[src/rtl/seg7_pkg.sv]
// Shared constants and helpers for the multiplexed 7-segment driver.
//   SEG_* : raw segment patterns {a,b,c,d,e,f,g}, active-low (0 = segment lit)
//   width_of : counter width needed to hold values 0..n-1 (at least 1 bit)
package seg7_pkg;

   localparam logic [6:0] SEG_0     = 7'b0000001;
   localparam logic [6:0] SEG_1     = 7'b1001111;
   localparam logic [6:0] SEG_2     = 7'b0010010;
   localparam logic [6:0] SEG_3     = 7'b0000110;
   localparam logic [6:0] SEG_4     = 7'b1001100;
   localparam logic [6:0] SEG_5     = 7'b0100100;
   localparam logic [6:0] SEG_6     = 7'b0100000;
   localparam logic [6:0] SEG_7     = 7'b0001111;
   localparam logic [6:0] SEG_8     = 7'b0000000;
   localparam logic [6:0] SEG_9     = 7'b0000100;
   localparam logic [6:0] SEG_A     = 7'b0001000;
   localparam logic [6:0] SEG_B     = 7'b1100000;
   localparam logic [6:0] SEG_C     = 7'b0110001;
   localparam logic [6:0] SEG_D     = 7'b1000010;
   localparam logic [6:0] SEG_E     = 7'b0110000;
   localparam logic [6:0] SEG_F     = 7'b0111000;
   localparam logic [6:0] SEG_BLANK = 7'b1111111;

   function automatic int unsigned width_of(input int unsigned n);
      return (n <= 2) ? 1 : $clog2(n);
   endfunction

endpackage

[src/rtl/seg7_hex_decode.sv]
// Combinational digit decoder.
//   code    in  4  digit code 0-15
//   hex_en  in  1  1: codes 10-15 show A,b,C,d,E,F; 0: they show blank
//   seg_raw out 7  {a,b,c,d,e,f,g}, active-low
module seg7_hex_decode
   import seg7_pkg::*;
(
   input  logic [3:0] code,
   input  logic       hex_en,
   output logic [6:0] seg_raw
);

   logic [6:0] hex_pat;

   always_comb begin
      hex_pat = SEG_BLANK;
      seg_raw = SEG_BLANK;
      case (code)
         4'd10:   hex_pat = SEG_A;
         4'd11:   hex_pat = SEG_B;
         4'd12:   hex_pat = SEG_C;
         4'd13:   hex_pat = SEG_D;
         4'd14:   hex_pat = SEG_E;
         4'd15:   hex_pat = SEG_F;
         default: hex_pat = SEG_BLANK;
      endcase
      case (code)
         4'd0:    seg_raw = SEG_0;
         4'd1:    seg_raw = SEG_1;
         4'd2:    seg_raw = SEG_2;
         4'd3:    seg_raw = SEG_3;
         4'd4:    seg_raw = SEG_4;
         4'd5:    seg_raw = SEG_5;
         4'd6:    seg_raw = SEG_6;
         4'd7:    seg_raw = SEG_7;
         4'd8:    seg_raw = SEG_8;
         4'd9:    seg_raw = SEG_9;
         default: seg_raw = hex_en ? hex_pat : SEG_BLANK;
      endcase
   end

endmodule

[src/rtl/seg7_scan_driver.sv]
// Time-multiplexed driver for N_DIGITS 7-segment digits.
//   clk        in   clock, rising edge
//   rst        in   asynchronous reset, active-high
//   bcd_in     in   4*N_DIGITS digit codes, digit 0 in bits [3:0] (rightmost)
//   dp_in      in   N_DIGITS decimal point requests
//   blank_in   in   1: all digits dark, scan continues
//   lz_en      in   1: leading-zero blanking
//   seg_out    out  {a,b,c,d,e,f,g}, polarity per SEG_ACT_LOW
//   dp_out     out  decimal point, polarity per SEG_ACT_LOW
//   an_out     out  one-hot digit enable, polarity per AN_ACT_LOW
//   frame_tick out  high in the cycle the shadow registers capture the inputs
// Inputs are sampled only at frame boundaries so a frame never mixes old and new content.
module seg7_scan_driver
   import seg7_pkg::*;
#(
   parameter int N_DIGITS    = 4,
   parameter int SCAN_DIV    = 50000,
   parameter int DEAD_CYC    = 2,
   parameter int HEX_EN      = 1,
   parameter int SEG_ACT_LOW = 1,
   parameter int AN_ACT_LOW  = 1
) (
   input  logic                    clk,
   input  logic                    rst,
   input  logic [4*N_DIGITS-1:0]   bcd_in,
   input  logic [N_DIGITS-1:0]     dp_in,
   input  logic                    blank_in,
   input  logic                    lz_en,
   output logic [6:0]              seg_out,
   output logic                    dp_out,
   output logic [N_DIGITS-1:0]     an_out,
   output logic                    frame_tick
);

   localparam int unsigned CNT_W = width_of(SCAN_DIV);
   localparam int unsigned IDX_W = width_of(N_DIGITS);

   localparam logic [CNT_W-1:0] CNT_LAST = CNT_W'(SCAN_DIV - 1);
   localparam logic [IDX_W-1:0] IDX_LAST = IDX_W'(N_DIGITS - 1);

   localparam logic                SEG_LOW = (SEG_ACT_LOW != 0);
   localparam logic                AN_LOW  = (AN_ACT_LOW != 0);
   localparam logic                HEX_ON  = (HEX_EN != 0);
   localparam logic [6:0]          SEG_OFF = SEG_LOW ? 7'h7F : 7'h00;
   localparam logic                DP_OFF  = SEG_LOW;
   localparam logic [N_DIGITS-1:0] AN_OFF  = AN_LOW ? {N_DIGITS{1'b1}} : {N_DIGITS{1'b0}};

   logic [CNT_W-1:0]      cnt_q;
   logic [IDX_W-1:0]      idx_q;
   logic [4*N_DIGITS-1:0] sh_bcd_q;
   logic [N_DIGITS-1:0]   sh_dp_q;
   logic                  sh_blank_q;
   logic                  sh_lz_q;

   logic [6:0]            seg_q, seg_d;
   logic                  dp_q, dp_d;
   logic [N_DIGITS-1:0]   an_q, an_d;

   logic                  slot_end;
   logic                  frame_end;
   logic                  in_dead;
   logic [3:0]            cur_code;
   logic [6:0]            dec_raw;
   logic [6:0]            seg_raw;
   logic [N_DIGITS-1:0]   lz_mask;
   logic                  upper_zero;
   logic [N_DIGITS-1:0]   an_act;

   assign slot_end  = (cnt_q == CNT_LAST);
   assign frame_end = slot_end && (idx_q == IDX_LAST);
   assign in_dead   = (int'(cnt_q) < DEAD_CYC);

   // Prescaler and digit index.
   always_ff @(posedge clk or posedge rst) begin
      if (rst) begin
         cnt_q <= '0;
         idx_q <= '0;
      end else if (slot_end) begin
         cnt_q <= '0;
         idx_q <= frame_end ? '0 : idx_q + 1'b1;
      end else begin
         cnt_q <= cnt_q + 1'b1;
      end
   end

   // Shadow registers: the displayed content for the whole next frame.
   always_ff @(posedge clk or posedge rst) begin
      if (rst) begin
         sh_bcd_q   <= '0;
         sh_dp_q    <= '0;
         sh_blank_q <= 1'b0;
         sh_lz_q    <= 1'b0;
      end else if (frame_end) begin
         sh_bcd_q   <= bcd_in;
         sh_dp_q    <= dp_in;
         sh_blank_q <= blank_in;
         sh_lz_q    <= lz_en;
      end
   end

   // Digit k is leading-zero blanked while every digit from the top down to k is zero.
   always_comb begin
      lz_mask    = '0;
      upper_zero = sh_lz_q;
      for (int k = N_DIGITS - 1; k >= 1; k--) begin
         upper_zero = upper_zero && (sh_bcd_q[4*k +: 4] == 4'h0);
         lz_mask[k] = upper_zero;
      end
   end

   assign cur_code = sh_bcd_q[{idx_q, 2'b00} +: 4];

   seg7_hex_decode u_decode (
      .code    (cur_code),
      .hex_en  (HEX_ON),
      .seg_raw (dec_raw)
   );

   always_comb begin
      seg_d   = SEG_OFF;
      dp_d    = DP_OFF;
      an_d    = AN_OFF;
      an_act  = {{(N_DIGITS-1){1'b0}}, 1'b1} << idx_q;
      seg_raw = lz_mask[idx_q] ? SEG_BLANK : dec_raw;
      if (!in_dead) begin
         an_d = AN_LOW ? ~an_act : an_act;
         if (!sh_blank_q) begin
            seg_d = SEG_LOW ? seg_raw : ~seg_raw;
            dp_d  = sh_dp_q[idx_q] ? ~DP_OFF : DP_OFF;
         end
      end
   end

   always_ff @(posedge clk or posedge rst) begin
      if (rst) begin
         seg_q <= SEG_OFF;
         dp_q  <= DP_OFF;
         an_q  <= AN_OFF;
      end else begin
         seg_q <= seg_d;
         dp_q  <= dp_d;
         an_q  <= an_d;
      end
   end

   assign seg_out    = seg_q;
   assign dp_out     = dp_q;
   assign an_out     = an_q;
   assign frame_tick = frame_end;

endmodule
[config.mk]
export PLATFORM = ihp-sg13g2
export DESIGN_NAME = seg7_scan_driver
export DESIGN_NICKNAME = d
export VERILOG_FILES = /design/src/rtl/seg7_pkg.sv /design/src/rtl/seg7_hex_decode.sv /design/src/rtl/seg7_scan_driver.sv
export SDC_FILE = /design/constraint.sdc
export NUM_CORES = 1
export LEC_CHECK = 0
export BUFFER_PORTS_ARGS = -buffer_cell sg13g2_buf_2
export CORE_MARGIN = 35
export CORE_UTILIZATION = 25
export CTS_CLUSTER_SIZE = 6
export DETAILED_ROUTE_END_ITERATION = 7
export GPL_TIMING_DRIVEN = 0
export PLACE_DENSITY = 0.52
export SLEW_MARGIN = 25
export SYNTH_ARGS = -nofsm -noshare
export SYNTH_HDL_FRONTEND = slang
export SYNTH_SLANG_ARGS = --single-unit
[constraint.sdc]
create_clock -name clk -period 2 [get_ports clk]
set_clock_uncertainty 0.1 [all_clocks]
set_input_delay 0.4 -clock clk [delete_from_list [all_inputs] [get_ports clk]]
set_output_delay 0.4 -clock clk [all_outputs]
set_load 0.01 [all_outputs]
==> out/metrics.cfg, run 1 <==
[job]
max_cap_viol_count=0

[clocking]
hold_buffers=0
cts_buffers=9
cts_tree=built
htree_levels=3
clkSinkCount=52
root_buffer=buf_4
clkSlewWorstSetupHoldPaths_ns=0.05
clock_latency_ns=0.23
cts_buffer_depth=2

[finish]
utilization=0.294
diodes=0
syn2layout_area_growth_pct=13.7
nets=292
design_area_um2=5000
nFillCells=1151
layout-drive-gt1-share=0.222

[drt]
vias=1570
wirelength_um=7870
wirelength_metal2_um=4160
drtPass1Iterations=4
metal4_wirelength_um=25
wl_metal3_um=3680
ant_nets=0
drc=0
drt_iter0_markers=63
vias_per_cell=5.81
routedWlPerCell_um=29.1

[floorplanning]
num_tap_cells=0
initial_core_util=0.258
dieHeight_um=203
dieArea_um2=41000
die_w_um=203
io_pins=37
rows=34
coreArea_um2=17000

[placement]
dp_slack_ns=0.0602
postPlaceCellArea_um2=4840
gp_congestion=0.494
hpwl_um=6310
port_buffers=36

[pwr]
ir_drop_uv=2460
p_leak_uw=0.769
p_per_area_nw_per_um2=359
power_uw=1790

[timing]
relSlewSlack=0.889
fin_crit_sh=0.881
final-max-slew-violation-count=0
worst_slack_ns=0.238
drv_fanout=0
fin_crit_ns=1.76
rsz0062_at_grt=false
setup_viol=0
hold_viol=0
whs_ns=0.198
fmax_ghz=0.568
worst_pin_slew_ns=0.277

[synthesis]
synthCells=204
syn_area_um2=4390
synth-seq-cells=52
ys_warn_count=1
syn-num-nets=228
ys_types=28
ys_seq_area_frac=0.580
syn_area_per_cell_um2=21.5

[global_route]
grtUsageTotal=0.0268
grt_pass1_vias=1803
grt_pass1_wl_um=12300
grt_overflow=0
grt_antenna_before_repair=0
grt_max_degree=9

[worst_setup_path]
crit_fanout=8
crit_type=reg -> out
worstPathArrival_ns=1.26
worstSetupEndpointType=output port
cp-start-kind=flop
cp.required_ns=1.50

[run_status]
status=finished clean

[min_path]
hold_path_class=reg -> reg

==> cells in the mapped netlist, drive strengths merged <==
master,number,share of area
a21oi,2,0.0041
a221oi,4,0.013
and2,3,0.0062
and3,3,0.0087
buf,8,0.024
dfrbpq,52,0.58
inv,23,0.028
mux2,23,0.096
mux4,5,0.043
nand2,12,0.021
nand2b,3,0.0062
nand3,4,0.0083
nand4,4,0.0099
nor2,15,0.025
nor2b,4,0.0083
nor3,6,0.016
nor4,10,0.032
o21ai,3,0.0062
or2,2,0.0041
xnor2,14,0.046
xor2,4,0.013
==> layer usage <==
metal | track usage | share of wire | vias up
Metal1 | - | - | 869
Metal2 | 0.0632 | 0.53 | 695
Metal3 | 0.0456 | 0.47 | 6
Metal4 | 0 | 0.0032 | 0
Metal5 | 0 | 0 | -
==> path summary, 6_finish.rpt <==
| path | depth (start not counted) | end | slack, ns | from |
|---|---|---|---|---|
| min reg2reg | 1 | cnt_q[3]$_DFF_PP0_ | 0.20 | cnt_q[3]$_DFF_PP0_ |
| min | 1 | cnt_q[3]$_DFF_PP0_ | 0.20 | cnt_q[3]$_DFF_PP0_ |
| min in group asynchronous | 4 | cnt_q[7]$_DFF_PP0_ | 0.59 | rst |
| max in group asynchronous | 5 | sh_bcd_q[1]$_DFFE_PP0P_ | 0.90 | rst |
| max | 6 | frame_tick | 0.24 | idx_q[0]$_DFFE_PP0P_ |
| max reg2reg | 8 | sh_bcd_q[5]$_DFFE_PP0P_ | 0.26 | idx_q[0]$_DFFE_PP0P_ |
==> stage by stage <==
step / TNS [ns] / std cells
floorplan: 0 / 204
global placement: -2.82 / 240
detailed placement: 0 / 256
CTS: 0 / 270
global route: 0 / 270
finish: 0 / 270
==> cells in the final DEF (no fill, tap or decap), types with 2 or more instances in the layout <==
cell | synthesis | routed
inv_1 | 23 | 27
buf_2 | 1 | 38
nor3_1 | 4 | 4
buf_4 | 2 | 11
and3_1 | 3 | 3
a21oi_1 | 2 | 2
or2_1 | 2 | 2
mux4_1 | 5 | 5
nand4_1 | 4 | 4
nand3_1 | 4 | 4
xnor2_1 | 14 | 14
mux2_2 | 3 | 3
nor2b_1 | 4 | 4
a221oi_1 | 4 | 4
o21ai_1 | 3 | 3
nor3_2 | 2 | 2
xor2_1 | 4 | 4
dfrbpq_1 | 52 | 52
nor4_2 | 3 | 3
nor4_1 | 7 | 7
buf_1 | 3 | 19
nand2b_1 | 3 | 3
and2_1 | 3 | 3
buf_8 | 2 | 2
mux2_1 | 20 | 20
nor2_1 | 15 | 15
nand2_1 | 11 | 11
==> critical path: stages (launching register included) <==
cell      delay [ns]
dfrbpq_1        0.22
buf_4           0.12
buf_2           0.15
nand2_1         0.11
nor4_2          0.21
buf_8           0.12
buf_2           0.09
==> cell families (layout without fill, tap and decap cells) <==
group	Yosys count	in the layout	share of synthesized area
flip-flops	52	52	0.580
XOR/XNOR	18	18	0.0595
AND/OR/NAND/NOR	66	66	0.145
buffers and inverters	31	97	0.0528
AO/OA/AOI/OAI	9	9	0.0235
multiplexers	28	28	0.140
==> area by class of cell <==
class / instances / area [µm²] / area share
Clock inverter: 4 / 21.8 / 0.00436
Clock buffer: 9 / 131 / 0.0261
Inverter: 23 / 125 / 0.0250
Timing Repair Buffer: 53 / 452 / 0.0904
Sequential cell: 52 / 2550 / 0.510
Multi-Input combinational cell: 121 / 1610 / 0.323
Buffer: 8 / 107 / 0.0214
==> state kept, by name (all words and copies together), names as in the netlist <==
signal / cells
cnt_q: 16
sh_bcd_q: 16
seg_out: 7
an_out: 4
sh_dp_q: 4
idx_q: 2
dp_out: 1
sh_blank_q: 1
sh_lz_q: 1
==> what timing repair did <==
item	in CTS	in global routing
setup buffers	1	0
gates resized for setup	0	1
pin swaps	1	0
gates cloned	0	0
setup endpoints to repair	1	7
==> report_power, final <==
group          switching [µW]  internal [µW]
clock                     218            172
combinational            18.1           13.9
sequential                  0           1370
Power figures use the tool's default switching activity.
==> inputs of run 2 (changes only) <==
--- a/config.mk
+++ b/config.mk
@@ -13,5 +13,4 @@
 export GPL_TIMING_DRIVEN = 0
 export PLACE_DENSITY = 0.52
-export SLEW_MARGIN = 25
 export SYNTH_ARGS = -nofsm -noshare
 export SYNTH_HDL_FRONTEND = slang
==> constraint.sdc (replaced) <==
create_clock -name clk -period 2 [get_ports clk]
set_clock_uncertainty 0.1 [all_clocks]
set_input_delay 0.1 -clock clk [delete_from_list [all_inputs] [get_ports clk]]
set_output_delay 0.1 -clock clk [all_outputs]
set_load 0.01 [all_outputs]
==> run 2 against run 1 <==
Combinational power grew 84%. Die area is the same. Register-to-register slack lost 0.02 ns. Wire length grew 1.8%.
==> out/metrics.cfg, run 2 (synthesized netlist as in run 1, its figures left out) <==
[timing]
relSlewSlack=0.889  ; about the same
whs_ns=0.198  ; +0.00000300 ns
fmax_ghz=0.570  ; +0.35%
fin_crit_ns=1.76  ; -0.00608 ns
rsz0062_at_grt=false
worst_pin_slew_ns=0.278  ; +0.00121 ns
drv_fanout=0  ; unchanged
setup_viol=0  ; unchanged
hold_viol=0  ; unchanged
setup_tns_ns=0  ; unchanged
fin_crit_sh=0.878  ; -0.00304
final-max-slew-violation-count=0  ; unchanged

[pwr]
p_per_area_nw_per_um2=340  ; -5.3%
power_uw=1820  ; +1.6%
p_leak_uw=0.753  ; -2.1%
ir_drop_uv=4190  ; +71%

[clocking]
cts_buffers=9  ; unchanged
cts_tree=built
clkSlewWorstSetupHoldPaths_ns=0.05  ; about the same
htree_levels=3  ; unchanged
cts_buffer_depth=2  ; unchanged
clock_latency_ns=0.23  ; about the same
clkSinkCount=52  ; unchanged
root_buffer=buf_4

[floorplanning]
initial_core_util=0.258  ; unchanged
num_tap_cells=0  ; unchanged
coreArea_um2=17000  ; unchanged
dieArea_um2=41000  ; unchanged
io_pins=37  ; unchanged
dieHeight_um=203  ; unchanged
rows=34  ; unchanged
die_w_um=203  ; unchanged

[placement]
hpwl_um=6310  ; unchanged
port_buffers=36  ; unchanged
gp_congestion=0.494  ; unchanged
dp.cells=256  ; unchanged
postPlaceCellArea_um2=4840  ; unchanged

[worst_setup_path]
crit_type=reg -> reg
worstPathArrival_ns=1.78  ; +0.52 ns
cp-start-kind=flop
crit_fanout=8  ; unchanged
cp.required_ns=2.02  ; +0.52 ns
worstSetupEndpointType=flop

[drt]
wirelength_um=8010  ; +1.8%
routedWlPerCell_um=27.3  ; -6.2%
drc=0  ; unchanged
drtPass1Iterations=6  ; +2
vias=1677  ; +6.8%
vias_per_cell=5.72  ; -1.6%
drt_iter0_markers=43  ; -32%
ant_nets=0  ; unchanged

[global_route]
grt_overflow=0  ; unchanged
grt_pass1_vias=1907  ; +5.8%
grt_antenna_before_repair=0  ; unchanged
grt_max_degree=9  ; unchanged
grtUsageTotal=0.0272  ; +0.000463
grt_pass1_wl_um=12600  ; +3.0%

[min_path]
hold_path_class=reg -> reg

[finish]
diodes=0  ; unchanged
syn2layout_area_growth_pct=22.1
nets=315  ; +7.9%
design_area_um2=5370  ; +7.3%
fin_cells=293  ; +8.5%
mostFrequentLayoutCells=52 x dfrbpq_1, 38 x buf_2, 27 x inv_1
layout-drive-gt1-share=0.205  ; -0.0174
final_common_cell=dfrbpq_1

[run_status]
status=finished clean

[job]
max_cap_viol_count=0  ; unchanged

-- run 2: changes by cell type in the layout (fill, tap and decap cells not counted), sizes merged --
| cell | before | now |
|---|---|---|
| dlygate4sd3 | 0 | 22 |
| buf | 70 | 71 |
-- run 2: path summary, 6_finish.rpt --
kind | startpoint | to | slack (ns) | cells past startpoint
setup / recovery | idx_q[0]$_DFFE_PP0P_ | sh_bcd_q[7]$_DFFE_PP0P_ | 0.24 | 8
hold / removal | cnt_q[3]$_DFF_PP0_ | cnt_q[3]$_DFF_PP0_ | 0.20 | 1
setup reg to reg | idx_q[0]$_DFFE_PP0P_ | sh_bcd_q[7]$_DFFE_PP0P_ | 0.24 | 8
hold reg to reg | cnt_q[3]$_DFF_PP0_ | cnt_q[3]$_DFF_PP0_ | 0.20 | 1
max in group asynchronous | rst | seg_out[4]$_DFF_PP1_ | 1.19 | 5
min in group asynchronous | rst | cnt_q[7]$_DFF_PP0_ | 0.30 | 4
-- run 2: power by group --
| part | switching, µW | internal, µW | total, µW |
|---|---|---|---|
| Clock | 220 | 172 | 393 |
| Sequential | 0 | 1370 | 1370 |
| Combinational | 22.2 | 36.8 | 59.0 |
-- run 2: layout make-up --
cell class	instances	area, µm²
Clock inverter	4	21.8
Fill cell	1129	11700
Clock buffer	9	131
Timing Repair Buffer	76	818
Inverter	23	125
Buffer	8	107
Sequential cell	52	2550
Multi-Input combinational cell	121	1610
-- run 2: stage by stage --
stage / worst slack [ns] / util
after global placement: 0.231 / 0.277
after global routing: 0.105 / 0.315
final: 0.244 / 0.315
after detailed placement: 0.0602 / 0.284
after floorplan: 0.682 / -
after CTS: 0.0371 / 0.314
-- run 2: worst max-delay path, stage by stage, from the launching register on --
cell	delay (ns)
dfrbpq_1	0.22
buf_4	0.12
buf_1	0.23
nand2_1	0.14
nor4_2	0.18
buf_2	0.15
buf_8	0.09
buf_1	0.21
mux2_1	0.21
-- run 2: routing by layer --
metal,GRT usage,wire (µm),vias to the layer above
Metal1,-,-,914
Metal2,0.0644,4230,751
Metal3,0.0462,3730,12
Metal4,0,53,0
Metal5,0,0,-
-- run 2: repair_timing --
item | 4_1_cts | 5_1_grt
endpoints found under the hold margin | 22 | 0
endpoints found under the setup margin | 0 | 16
setup buffers | 0 | 2
hold buffers | 22 | 0
resized for setup | 0 | 0
==> inputs of run 3 (changes only) <==
- CORE_MARGIN: 35 -> 30
==> run 3 against run 2 <==
Non-clock buffer count decreased by 1. Sequential power about the same. Wire length decreased by 3.8%. Via count decreased by 1.8%. Setup slack got worse by 0.025 ns. Design area decreased by 0.14%. Hold slack got worse by 0.0092 ns. Largest cell class unchanged. Global-route usage increased by 0.22 points. Die area decreased by 9.6%. Register-to-register slack got worse by 0.03 ns.
==> out/metrics.cfg, run 3 (synthesized netlist as in run 1, its figures left out) <==
[global_route]
grt_max_degree=9  ; unchanged
grt_pass1_vias=1885  ; -1.2%
grtUsageTotal=0.0295  ; +0.00224
grt_overflow=0  ; unchanged
grt_antenna_before_repair=0  ; unchanged
grt_pass1_wl_um=12100  ; -4.7%

[worst_setup_path]
slowest_stage=dfrbpq_1
worstSetupEndpointType=flop
cp_cell_sequence=buf_4 -> buf_2 -> nand2_1 -> nor4_2 -> buf_1 -> buf_8 -> buf_1 -> mux2_1
path_buf_inv=5  ; unchanged
r2r_setup_slack_ns=0.22  ; -0.03 ns
r2r_cells=8  ; unchanged
cp.depth=8  ; unchanged
r2r_start=idx_q[0]$_DFFE_PP0P_
endpoint=sh_bcd_q[8]$_DFFE_PP0P_
cpPeakStageDelay_ns=0.22  ; about the same
worstPathArrival_ns=1.80  ; +0.02 ns
path_delay_family=buffers and inverters
cp.required_ns=2.02  ; about the same
crit_type=reg -> reg
startpoint=idx_q[0]$_DFFE_PP0P_
crit_top_cell=buf_1
crit_fanout=8  ; unchanged
rr_endpoint=sh_bcd_q[8]$_DFFE_PP0P_
cp-start-kind=flop

[drt]
drtPass1Iterations=4  ; -2
drt_iter0_markers=100  ; +130%
ant_nets=0  ; unchanged
vias_per_cell=5.64  ; -1.5%
wirelength_um=7710  ; -3.8%
wirelength_metal2_um=3990  ; -5.7%
routedWlPerCell_um=26.4  ; -3.5%
vias=1646  ; -1.8%
drc=0  ; unchanged
wl_metal3_um=3670  ; -1.7%
metal4_wirelength_um=52  ; -1.9%

[timing]
setup_tns_ns=0  ; unchanged
drv_fanout=0  ; unchanged
relSlewSlack=0.882  ; -0.00709
hold_viol=0  ; unchanged
fmax_ghz=0.561  ; -1.4%
rsz0062_at_grt=false
worst_pin_slew_ns=0.296  ; +0.0178 ns
final-max-slew-violation-count=0  ; unchanged
fin_crit_ns=1.78  ; +0.0254 ns
setup_viol=0  ; unchanged
fin_crit_sh=0.891  ; +0.0127
whs_ns=0.189  ; -0.00924 ns

[finish]
nets=314  ; -0.32%
mostFrequentLayoutCells=52 x dfrbpq_1, 38 x buf_2, 27 x inv_1
utilization=0.307  ; -0.00831
layout-drive-gt1-share=0.205  ; +0.000701
diodes=0  ; unchanged
final_common_cell=dfrbpq_1
syn2layout_area_growth_pct=21.9
nFillCells=1155  ; +2.3%

[floorplanning]
io_pins=37  ; unchanged
coreArea_um2=17500  ; +2.6%
die_w_um=193  ; -4.9%
dieHeight_um=193  ; -4.9%
initial_core_util=0.252  ; -0.00646
num_tap_cells=0  ; unchanged
dieArea_um2=37100  ; -9.6%
rows=35  ; +2.9%

[clocking]
cts_tree=built
clkSinkCount=52  ; unchanged
cts_buffers=9  ; unchanged
clkSlewWorstSetupHoldPaths_ns=0.05  ; about the same
cts_buffer_depth=2  ; unchanged
htree_levels=3  ; unchanged
root_buffer=buf_4
clock_latency_ns=0.23  ; about the same

[placement]
port_buffers=36  ; unchanged
hpwl_um=6020  ; -4.6%
gp_congestion=0.484  ; -2.0%

[pwr]
p_leak_uw=0.782  ; +3.8%
p_per_area_nw_per_um2=340  ; +0.11%
ir_drop_uv=2100  ; -50%
power_uw=1820  ; about the same

[min_path]
hold_path_class=in -> async

[run_status]
status=finished clean

[job]
max_cap_viol_count=0  ; unchanged

[run 3: cell types whose count changed in the layout (fill, tap and decap cells not counted)]
cell,change
buf_1,-1
[run 3: worst min-delay path by stage]
stage,start,to
finish,rst,seg_out[6]$_DFF_PP1_
global route,rst,seg_out[6]$_DFF_PP1_
CTS,rst,seg_out[6]$_DFF_PP1_
detailed placement,bcd_in[7],sh_bcd_q[7]$_DFFE_PP0P_
global placement,lz_en,sh_lz_q$_DFFE_PP0P_
floorplan,bcd_in[10],sh_bcd_q[10]$_DFFE_PP0P_
[run 3: timing repair]
item / 4_1_cts / 5_1_grt
hold endpoints to repair: 22 / 0
gates resized for setup: 0 / 1
setup buffers: 1 / 0
pin swaps: 1 / 0
setup endpoints to repair: 1 / 6
hold buffers: 22 / 0
[run 3: through the flow]
step / cells / setup WS, ns / cell area [µm²]
6_report: 292 / 0.219 / 5360
3_5_place_dp: 256 / 0.0318 / 4840
3_3_place_gp: 240 / 0.250 / 4720
4_1_cts: 292 / 0.0631 / 5360
5_1_grt: 292 / 0.0840 / 5360
2_1_floorplan: 204 / 0.682 / 4390
[run 3: layer usage]
layer,vias to the layer above,share of wire,GRT usage
Metal3,10,0.48,0.0500
Metal4,0,0.0067,0
Metal5,-,0,0
Metal1,915,-,-
Metal2,721,0.52,0.0699
[run 3: power breakdown]
group | internal [µW] | switching (µW) | total (µW)
clock | 172 | 219 | 392
combinational | 36.8 | 22.3 | 59.2
sequential | 1370 | 0 | 1370
total | 1580 | 242 | 1820
[run 3: layout make-up]
cell class / instances / area (µm²) / share of cell area
clock inverter: 4 / 21.8 / 0.00406
inverter: 23 / 125 / 0.0234
timing repair buffer: 75 / 811 / 0.151
multi-input combinational: 121 / 1610 / 0.301
clock buffer: 9 / 131 / 0.0244
buffer: 8 / 107 / 0.0200
sequential: 52 / 2550 / 0.475
[run 3: worst register-to-register path, delay by kind of cell (launching register included)]
kind / cells / stage delay [ns]
buffers and inverters: 5 / 0.80
flip-flops: 1 / 0.22
multiplexers: 1 / 0.21
AND/OR/NAND/NOR: 2 / 0.34
